===== config.mk =====
export PLATFORM = ihp-sg13g2
export DESIGN_NAME = key_event_decoder
export DESIGN_NICKNAME = d
export VERILOG_FILES = /design/src/rtl/key_event_decoder.sv
export SDC_FILE = /design/constraint.sdc
export NUM_CORES = 1
export LEC_CHECK = 0
export BUFFER_PORTS_ARGS = -buffer_cell sg13g2_buf_4
export CORE_MARGIN = 20
export CORE_UTILIZATION = 60
export CTS_BUF_LIST = sg13g2_buf_8
export CTS_CLUSTER_SIZE = 7
export DETAILED_ROUTE_END_ITERATION = 10
export GPL_TIMING_DRIVEN = 0
export PLACE_DENSITY = 0.85
export SLEW_MARGIN = 20
export SYNTH_ARGS = -nofsm -noshare
export SYNTH_HDL_FRONTEND = slang
export SYNTH_SLANG_ARGS = --single-unit
export TNS_END_PERCENT = 5

===== constraint.sdc =====
create_clock -name clk -period 2 [get_ports clk]
set_clock_uncertainty 0.2 [all_clocks]
set_input_delay 0.3 -clock clk [delete_from_list [all_inputs] [get_ports clk]]
set_output_delay 0.3 -clock clk [all_outputs]
set_load 0.03 [all_outputs]

===== src/rtl/key_event_decoder.sv =====
// key_event_decoder
//   Turns a debounced key level into single-clock event pulses (press,
//   release, short, long, repeat). It also reports a held level and a
//   saturating count of scan ticks since the press.
//
//   State table
//     state      | meaning
//     IDLE       | key not held; hold_cnt keeps the length of the last hold
//     PRESSED    | key held, long-press threshold not reached yet
//     LONG       | key held past LONG_TICKS; auto-repeat running
//
//   Ports
//     clk          in   system clock, rising edge
//     rst          in   asynchronous active-high reset
//     tick         in   1-clk timebase strobe at the key scan rate
//     key_level    in   debounced key level, 1 = pressed
//     key_press    out  1-clk pulse on press
//     key_release  out  1-clk pulse on any release
//     key_short    out  1-clk pulse on release before long-press
//     key_long     out  1-clk pulse when the hold reaches LONG_TICKS
//     key_repeat   out  1-clk pulse every REPEAT_TICKS while in long hold
//     key_held     out  level, 1 while not IDLE
//     hold_cnt     out  ticks since press, saturating
module key_event_decoder #(
  parameter int LONG_TICKS   = 150,
  parameter int REPEAT_TICKS = 30,
  parameter int CNT_W        = 8
) (
  input  logic             clk,
  input  logic             rst,
  input  logic             tick,
  input  logic             key_level,
  output logic             key_press,
  output logic             key_release,
  output logic             key_short,
  output logic             key_long,
  output logic             key_repeat,
  output logic             key_held,
  output logic [CNT_W-1:0] hold_cnt
);

  localparam logic [1:0] ST_IDLE    = 2'd0;
  localparam logic [1:0] ST_PRESSED = 2'd1;
  localparam logic [1:0] ST_LONG    = 2'd2;

  localparam logic [CNT_W-1:0] CNT_MAX   = {CNT_W{1'b1}};
  localparam logic [CNT_W-1:0] LONG_LAST = CNT_W'(LONG_TICKS - 1);
  localparam logic [CNT_W-1:0] REP_LAST  = CNT_W'(REPEAT_TICKS - 1);

  logic [1:0]       state_q,    state_d;
  logic             key_d_q,    key_d_d;
  logic [CNT_W-1:0] hold_cnt_q, hold_cnt_d;
  logic [CNT_W-1:0] rep_cnt_q,  rep_cnt_d;
  logic             press_q,    press_d;
  logic             release_q,  release_d;
  logic             short_q,    short_d;
  logic             long_q,     long_d;
  logic             repeat_q,   repeat_d;
  logic             held_q,     held_d;

  logic             press_edge;
  logic [CNT_W-1:0] hold_inc;

  assign press_edge = key_level & ~key_d_q;
  assign hold_inc   = (hold_cnt_q == CNT_MAX) ? hold_cnt_q : hold_cnt_q + 1'b1;

  always_comb begin
    state_d    = state_q;
    key_d_d    = key_level;
    hold_cnt_d = hold_cnt_q;
    rep_cnt_d  = rep_cnt_q;
    press_d    = 1'b0;
    release_d  = 1'b0;
    short_d    = 1'b0;
    long_d     = 1'b0;
    repeat_d   = 1'b0;

    case (state_q)
      ST_IDLE: begin
        // A tick in the press-edge cycle is deliberately not counted.
        if (press_edge) begin
          state_d    = ST_PRESSED;
          hold_cnt_d = '0;
          press_d    = 1'b1;
        end
      end
      ST_PRESSED: begin
        // Release is checked first so a coincident tick cannot fire key_long.
        if (!key_level) begin
          state_d   = ST_IDLE;
          release_d = 1'b1;
          short_d   = 1'b1;
        end else if (tick) begin
          hold_cnt_d = hold_inc;
          if (hold_cnt_q == LONG_LAST) begin
            state_d   = ST_LONG;
            long_d    = 1'b1;
            rep_cnt_d = '0;
          end
        end
      end
      ST_LONG: begin
        if (!key_level) begin
          state_d   = ST_IDLE;
          release_d = 1'b1;
        end else if (tick) begin
          hold_cnt_d = hold_inc;
          if (rep_cnt_q == REP_LAST) begin
            repeat_d  = 1'b1;
            rep_cnt_d = '0;
          end else begin
            rep_cnt_d = rep_cnt_q + 1'b1;
          end
        end
      end
      default: state_d = ST_IDLE;
    endcase

    held_d = (state_d != ST_IDLE);
  end

  // key_d resets to 1 so a key held through reset is not seen as a press.
  always_ff @(posedge clk or posedge rst) begin
    if (rst) begin
      state_q    <= ST_IDLE;
      key_d_q    <= 1'b1;
      hold_cnt_q <= '0;
      rep_cnt_q  <= '0;
      press_q    <= 1'b0;
      release_q  <= 1'b0;
      short_q    <= 1'b0;
      long_q     <= 1'b0;
      repeat_q   <= 1'b0;
      held_q     <= 1'b0;
    end else begin
      state_q    <= state_d;
      key_d_q    <= key_d_d;
      hold_cnt_q <= hold_cnt_d;
      rep_cnt_q  <= rep_cnt_d;
      press_q    <= press_d;
      release_q  <= release_d;
      short_q    <= short_d;
      long_q     <= long_d;
      repeat_q   <= repeat_d;
      held_q     <= held_d;
    end
  end

  assign key_press   = press_q;
  assign key_release = release_q;
  assign key_short   = short_q;
  assign key_long    = long_q;
  assign key_repeat  = repeat_q;
  assign key_held    = held_q;
  assign hold_cnt    = hold_cnt_q;

endmodule


==> impl_metrics.ini, run 1 <==
[routing]
vias = 1092
wl_um = 3900
dr.pass1.iters = 4
drcViolationCount = 0
drtIter0Drc = 78
drt-wirelength-per-cell_um = 22.3
ant_nets = 0
viasPerCell = 6.24

[die]
rows = 15
taps = 0
core_region_area_um2 = 3510
start_util = 0.668
die_y_um = 103
dieArea_um2 = 10500
die_w_um = 103
io_pins = 18

[setup_path]
crit_required_ps = 1810
reg2reg_from = state_q[0]
crit_buf_inv = 4
path_depth = 9
crit_slowest_cell = nand2b_2
crit_path_end_kind = flop
rrSetupSlack_ps = 310
cpPeakStageDelay_ps = 200
worstSetupPathType = flop to flop
path_delay_family = buffers and inverters
cp_max_fo = 8
critPathCapture = hold_cnt[3]
crit_chain = buf_8 -> buf_1 -> xor2_1 -> nand4_1 -> nand4_1 -> buf_4 -> buf_1 -> nand2b_2 -> o21ai_1
startpoint_type = flop
reg2reg_depth = 9
worstPathArrival_ps = 1500
cp-startpoint = state_q[0]
r2r_end = hold_cnt[3]

[place]
gp_congestion = 0.488
port_buffers = 17
placed_area_um2 = 2660
dp_hpwl_um = 3120

[yosys]
yosys.area.top_type = dfrbpq_1
syn_avg_cell_area_um2 = 16.6
ys_ff_latch = 25
yosys_warnings = 1
yosysTopAreaCellShare = 0.522
synthTopCellsByCount = dfrbpq_1 (25), o21ai_1 (18), nor2_1 (15), nand2_1 (12)
synth_area_leaders = dfrbpq_1 (52%), o21ai_1 (7.0%), nor2_1 (4.6%), nand2_1 (3.7%), a21oi_1 (3.5%)
syn_nets = 145
synth_ff_type = dfrbpq_1
ys_seq_area_frac = 0.522
syn_area_um2 = 2350
synth_most_common_cell = dfrbpq_1
synthCells = 141
yosys.cell_types.count = 29

[clock_network]
post-cts-setup-buffer-count = 0
htreeDepth = 2
cts-root-buf = buf_8
ctsHoldBuffers = 0
cts_tree = built
clk_latency_ps = 140
cts_inserted_buffers = 5
cts.sinks = 25
clock_path_buffers = 2
postCtsResizedCells = 0
clk_pin_slew_ps = 30

[layout]
layout-drive-gt1-share = 0.171
final_util = 0.795
fin_nets = 178
area_delta_synth_final_pct = 19.0
num_antenna_cells = 0
stdcell_area_um2 = 2790

[power_and_ir_drop]
pwr_density_cell_nw_per_um2 = 410
p_sw_uw = 200
clkPwrFrac = 0.268
swShare = 0.174
seq_power_share = 0.633
vdd_drop_max_mv = 2.96
p_int_uw = 945
leakagePower_nw = 64.4
pwr-share-comb = 0.099

[sta]
setup_tns_ps = 0
drv_fanout = 0
worst_pin_slew_ps = 233
max_slew_margin = 0.907
finalHoldViolCount = 0
setup_viol = 0
timing.fmax_mhz = 591
fin_crit_sh = 0.846
grt_setup_unrepaired = no
hold_slack_ps = 102
period_needed_ps = 1690
final-max-slew-violation-count = 0

[worst_hold_path]
hp-class = flop to flop

[grt]
grtUsageTotal = 0.0557
overflow = 0
antenna_found_initial = 0
grt_pass1_vias = 1075
grt_pass1_wl_um = 6600
grt_max_degree = 9

[flow_run]
maxCapViolations = 0

[outcome]
status = complete, no violations
## flip-flops by register name, indices dropped and copies added, names as in the netlist
| signal | flops |
|---|---|
| hold_cnt | 8 |
| rep_cnt_q | 8 |
| state_q | 2 |
| key_d_q | 1 |
| key_held | 1 |
| key_long | 1 |
| key_press | 1 |
| key_release | 1 |
| key_repeat | 1 |
| key_short | 1 |
## area by class of cell
class / instances / area [um2]
Buffer: 4 / 61.7
Timing Repair Buffer: 26 / 312
Sequential cell: 25 / 1220
Clock inverter: 3 / 16.3
Fill cell: 139 / 719
Multi-Input combinational cell: 107 / 1030
Clock buffer: 5 / 118
Inverter: 5 / 29.0
## power by group through the flow
stage / clock network (mW) / registers [mW] / logic (mW)
final: 0.307 / 0.724 / 0.114
after CTS: 0.314 / 0.724 / 0.114
after global placement: 0 / 0.729 / 0.106
after global routing: 0.335 / 0.727 / 0.124
after detailed placement: 0 / 0.730 / 0.114
after floorplan: 0 / 0.744 / 0.0512
## kinds of logic (layout without fill, tap and decap cells)
group,count (synthesis),count (layout),share of synthesized area
AOI/OAI and AO/OA,33,33,0.138
xor gates and xnor gates,2,2,0.0124
buffers and inverters,9,43,0.0387
DFF,25,25,0.522
muxes,1,1,0.00773
and+or+nand+nor,71,71,0.282
## per-stage QoR
| step | total power, mW | std cells | setup slack (ps) |
|---|---|---|---|
| after floorplan | 0.795 | 141 | 666 |
| after global placement | 0.835 | 158 | 576 |
| after detailed placement | 0.844 | 167 | 309 |
| after CTS | 1.15 | 175 | 303 |
| after global routing | 1.19 | 175 | 171 |
| final | 1.14 | 175 | 308 |
## cells in the final DEF, fill, tap and decap left out, drive strengths merged, types with 4 or more instances in the layout
cell type / synthesis / routed
nor2b: 4 / 4
dfrbpq: 25 / 25
nand3: 6 / 6
and2: 4 / 4
nand2b: 10 / 10
o21ai: 18 / 18
nand2: 12 / 12
buf: 4 / 35
a21o: 5 / 5
a21oi: 10 / 10
or2: 4 / 4
nor2: 15 / 15
inv: 5 / 8
## per-layer routing
layer	up-vias	global-route usage	wire, um	share of wire
Metal1	572	-	-	-
Metal2	493	0.147	2110	0.54
Metal3	27	0.0841	1700	0.44
Metal4	0	0	92	0.024
Metal5	-	0	0	0
## worst min-delay path by stage
stage                     depth (start not counted)       from   endpoint  slack [ps]
after floorplan                                   1    key_d_q  key_press          80
after CTS                                         1    key_d_q  key_press         100
after global placement                            1    key_d_q  key_press          90
after detailed placement                          1    key_d_q  key_press          90
final                                             1    key_d_q  key_press         100
after global routing                              2  key_level  key_short         120
(Power assumes the default switching activity.)
==> run 2, diff against run 1 <==
Settings changed: CORE_UTILIZATION 60 to 53, PLACE_DENSITY 0.85 to 0.79.
Clock period 2 ns to 1.4 ns, I/O delays scaled along.
==> run 2 against run 1 <==
Against the previous run: the flow now finishes with violations (negative setup slack); sequential power up 44%; via count rose by 0.92%; register-to-register slack got worse by 310 ps; critical path type unchanged.
==> impl_metrics.ini, run 2 (same netlist as run 1, synthesis figures left out) <==
[outcome]
status = complete, but fails checks
violations = negative setup slack

[setup_path]
path_delay_family = simple AND/OR/NAND/NOR gates
crit_slowest_cell = dfrbpq_2
crit_path_end_kind = flop
cpPeakStageDelay_ps = 190
cp_max_fo = 6
crit_required_ps = 1210
worstPathArrival_ps = 1210
startpoint_type = flop
worstSetupPathType = flop to flop
crit_chain = buf_8 -> mux2_1 -> or2_1 -> nand4_1 -> buf_4 -> buf_8 -> nand2b_2 -> o21ai_1
crit_buf_inv = 3
cp_common_cell = buf_8

[routing]
wl_metal3_um = 1840
viasPerCell = 5.89
drcViolationCount = 0
wl_metal4_um = 113
top_layer = Metal4
dr.pass1.iters = 4
wl_um = 4130
ant_nets = 0
vias = 1102
drtIter0Drc = 67
drt-wirelength-per-cell_um = 22.1
metal2_length_um = 2180

[die]
start_util = 0.586
die_w_um = 107
taps = 0
core_region_area_um2 = 4010
dieArea_um2 = 11300
rows = 16
die_y_um = 107
io_pins = 18

[power_and_ir_drop]
swShare = 0.174
vdd_drop_max_mv = 8.36
p_int_mw = 1.37
pwr_density_cell_nw_per_um2 = 564
p_sw_uw = 288
p_total_mw = 1.65
seq_power_share = 0.629
leakagePower_nw = 87.4
pwr-share-comb = 0.108
clkPwrFrac = 0.262

[clock_network]
cts_inserted_buffers = 5
clk_pin_slew_ps = 30
cts_tree = built
cts-root-buf = buf_8
ctsHoldBuffers = 0
htreeDepth = 2
clk_latency_ps = 140
clock_path_buffers = 2
cts.sinks = 25

[layout]
num_antenna_cells = 0
fin_nets = 190
stdcell_count = 187
ff_latch_area_um2 = 1230
final_cell_mix = buf_4 (20), dfrbpq_1 (20), o21ai_1 (18)
stdcell_area_um2 = 2930
num-fill-cells = 185
multi_input_area_um2 = 1030
layout-drive-gt1-share = 0.214
area_delta_synth_final_pct = 25.0

[grt]
antenna_found_initial = 0
overflow = 0
grt_pass1_wl_um = 6820
grt_max_degree = 9
grtUsageTotal = 0.0551
grt_pass1_vias = 1090

[place]
placed_area_um2 = 2670
dp_slack_ps = -248
dp.cells = 168
port_buffers = 17
dp_hpwl_um = 3040
gp_congestion = 0.473

[sta]
drv_fanout = 0
setup_viol = 2
fin_crit_sh = 1.00
final-max-slew-violation-count = 0
max_slew_margin = 0.909
finalHoldViolCount = 0
grt_setup_unrepaired = yes
timing.fmax_mhz = 711
worst_pin_slew_ps = 229
finalWorstSetupSlack_ps = -5.65
period_needed_ps = 1410
hold_slack_ps = 38.7

[worst_hold_path]
hp-class = primary input to flop

[flow_run]
maxCapViolations = 0
-- run 2: cell count changes in the layout (fill, tap and decap cells not counted), sizes merged --
| cell | previous run | this run |
|---|---|---|
| buf | 35 | 47 |
-- run 2: timing repair --
item | in CTS | in global routing
setup buffers | 7 | 6
endpoints found under the setup margin | 10 | 12
pin swaps | 5 | 8
gates resized for setup | 15 | 3
-- run 2: worst paths after layout --
path	startpoint	cells after the start	endpoint	slack, ps
setup / recovery	state_q[0]	8	hold_cnt[1]	-6
hold / removal	key_level	2	key_short	40
setup reg to reg	state_q[0]	8	hold_cnt[1]	-6
hold reg to reg	key_d_q	1	key_press	110
max in group asynchronous	rst	4	key_repeat	540
min in group asynchronous	rst	4	key_d_q	340
-- run 2: layer usage --
layer	GRT usage	vias up
Metal5	0	-
Metal1	-	597
Metal2	0.147	483
Metal4	0	0
Metal3	0.0819	22
-- run 2: power groups by stage --
stage	clock, mW	sequential (mW)	combinational (mW)
2_1_floorplan	0	1.06	0.0731
3_3_place_gp	0	1.04	0.152
3_5_place_dp	0	1.04	0.164
4_1_cts	0.444	1.04	0.171
5_1_grt	0.470	1.05	0.197
6_report	0.434	1.04	0.179
-- run 2: layout make-up --
class / instances / area share
Clock inverter: 3 / 0.00557
Sequential cell: 25 / 0.421
Clock buffer: 5 / 0.0402
Buffer: 2 / 0.00990
Multi-Input combinational cell: 107 / 0.351
Inverter: 5 / 0.00990
Timing Repair Buffer: 40 / 0.162
-- run 2: per-stage QoR --
stage               setup TNS (ps)  utilization
floorplan                        0            -
global placement                 0        0.647
detailed placement           -1700        0.665
CTS                              0        0.718
global route                  -349        0.732
finish                       -6.89        0.732
==> run 3, diff against run 2 <==
Settings changed: ABC_CLOCK_PERIOD_IN_PS set to 1400, BUFFER_PORTS_ARGS -buffer_cell sg13g2_buf_4 to unset, CORE_UTILIZATION 53 to 57, DONT_BUFFER_PORTS set to 1.
==> run 3 against run 2 <==
Against the previous run: the run still ends with negative setup slack unresolved; cell count is 4.3% lower; worst setup slack got worse by 65 ps; flip-flop and latch count stayed put; worst hold slack improved by 6.6 ps; combinational power is 22% lower; sequential power about the same; non-clock buffer count down 8; critical path depth unchanged; via count rose by 7.9%; power is 0.26% lower; sequential share of layout area increased by 1.8 points; largest cell class unchanged.
==> impl_metrics.ini, run 3 (same netlist as run 1, synthesis figures left out) <==
[outcome]
status = complete, but fails checks
violations = negative setup slack

[sta]
setup_viol = 9
finalWorstSetupSlack_ps = -70.5
max_slew_margin = 0.905
finalHoldViolCount = 0
fin_crit_sh = 1.05
drv_fanout = 0
setup_tns_ps = -404
final-max-slew-violation-count = 0
period_needed_ps = 1470
worst_pin_slew_ps = 237
grt_setup_unrepaired = yes
timing.fmax_mhz = 680

[setup_path]
cp_max_fo = 6
crit_required_ps = 1210
worstSetupPathType = flop to flop
crit_path_end_kind = flop
startpoint_type = flop
crit_slowest_cell = dfrbpq_2
crit_chain = buf_16 -> xor2_1 -> nand4_1 -> nand4_1 -> buf_4 -> buf_8 -> nand2b_2 -> o21ai_1
cp_common_cell = nand4_1
worstPathArrival_ps = 1280
cpPeakStageDelay_ps = 200

[place]
port_buffers = 0
dp_hpwl_um = 3000
dp.cells = 151
gp_congestion = 0.482

[routing]
wl_um = 4960
metal2_length_um = 2540
dr.pass1.iters = 4
drcViolationCount = 0
viasPerCell = 6.64
drtIter0Drc = 144
drt-wirelength-per-cell_um = 27.7
wl_metal3_um = 1850
vias = 1189
ant_nets = 0
wl_metal4_um = 560

[grt]
antenna_found_initial = 0
grt_pass1_vias = 1136
grtUsageTotal = 0.0664
grt_pass1_wl_um = 7590
grt_max_degree = 9
overflow = 0

[die]
die_y_um = 104
io_pins = 18
rows = 16
start_util = 0.608
dieArea_um2 = 10800
taps = 0
die_w_um = 104
core_region_area_um2 = 3860

[clock_network]
htreeDepth = 2
clk_pin_slew_ps = 30
cts-root-buf = buf_8
clk_latency_ps = 140
cts_tree = built
clock_path_buffers = 2
cts.sinks = 25
cts_inserted_buffers = 5

[power_and_ir_drop]
pwr_density_cell_nw_per_um2 = 583
leakagePower_nw = 86.5
vdd_drop_max_mv = 5.18

[layout]
layout_commonest_cell = buf_1
final_cell_mix = buf_1 (23), o21ai_1 (18), nor2_1 (15), dfrbpq_1 (15), nand2_1 (11)
fin_nets = 182
num_antenna_cells = 0
area_delta_synth_final_pct = 20.6
stdcell_count = 179
final_util = 0.733
layout-drive-gt1-share = 0.184

[flow_run]
maxCapViolations = 0

[worst_hold_path]
hp-class = primary input to flop
-- run 3: changes by cell type in the layout (fill, tap and decap cells not counted), moves of 2 or more --
cell,previous run,this run
dlygate4sd3_1,0,2
dfrbpq_1,20,15
dfrbpq_2,5,10
buf_4,20,2
buf_1,16,23
-- run 3: layout make-up --
type                    count  area [um2]
repair buffers             33         357
clock buffers               5         118
multi-input cells         107        1050
clock inverters             3        16.3
inverters                   5        29.0
plain buffers               1        14.5
fillers                   157        1030
flip-flops and latches     25        1240
-- run 3: worst paths after layout --
check	from	endpoint	slack, ps	depth (start not counted)
worst max-delay path	state_q[0]	hold_cnt[6]	-70	8
min in group asynchronous	rst	rep_cnt_q[6]	290	3
max in group asynchronous	rst	key_long	590	3
worst min-delay path	tick	state_q[0]	50	2
worst max register to register	state_q[0]	hold_cnt[6]	-70	8
worst min register to register	rep_cnt_q[7]	rep_cnt_q[7]	120	2
-- run 3: where the power goes --
part	internal (mW)	switching [mW]	total, mW
Clock	0.270	0.169	0.439
Combinational	0.0699	0.0698	0.140
Sequential	1.02	0.0551	1.07
-- run 3: critical path: cells and delay by family (launching register included) --
family | cells | cell delay, ps
simple gates | 3 | 410
buf+inv | 3 | 280
flops | 1 | 200
compound gates | 1 | 130
xor+xnor | 1 | 120
-- run 3: what timing repair did --
action                                  in CTS  in global routing
resized for setup                           23                  7
endpoints found under the hold margin        4                  0
endpoints found under the setup margin      15                 18
hold buffers                                 2                  0
setup buffers                               20                  3
pin swaps                                    8                 10
-- run 3: per-stage QoR --
step                      cell area [um2]  hold WS (ps)  setup WS [ps]  total power, mW
after CTS                            2820          40.0          -3.14             1.65
final                                2830          45.4          -70.5             1.65
after detailed placement             2420          70.6           -302             1.17
after global placement               2350          70.6          -72.1             1.16
after floorplan                      2350          65.9           65.7             1.14
after global routing                 2830          41.3           -176             1.70
-- run 3: per-layer routing --
metal | track usage | vias up | share of wire
Metal1 | - | 583 | -
Metal2 | 0.188 | 525 | 0.51
Metal3 | 0.0858 | 79 | 0.37
Metal4 | 0.00729 | 2 | 0.11
Metal5 | 0 | - | 0.0026
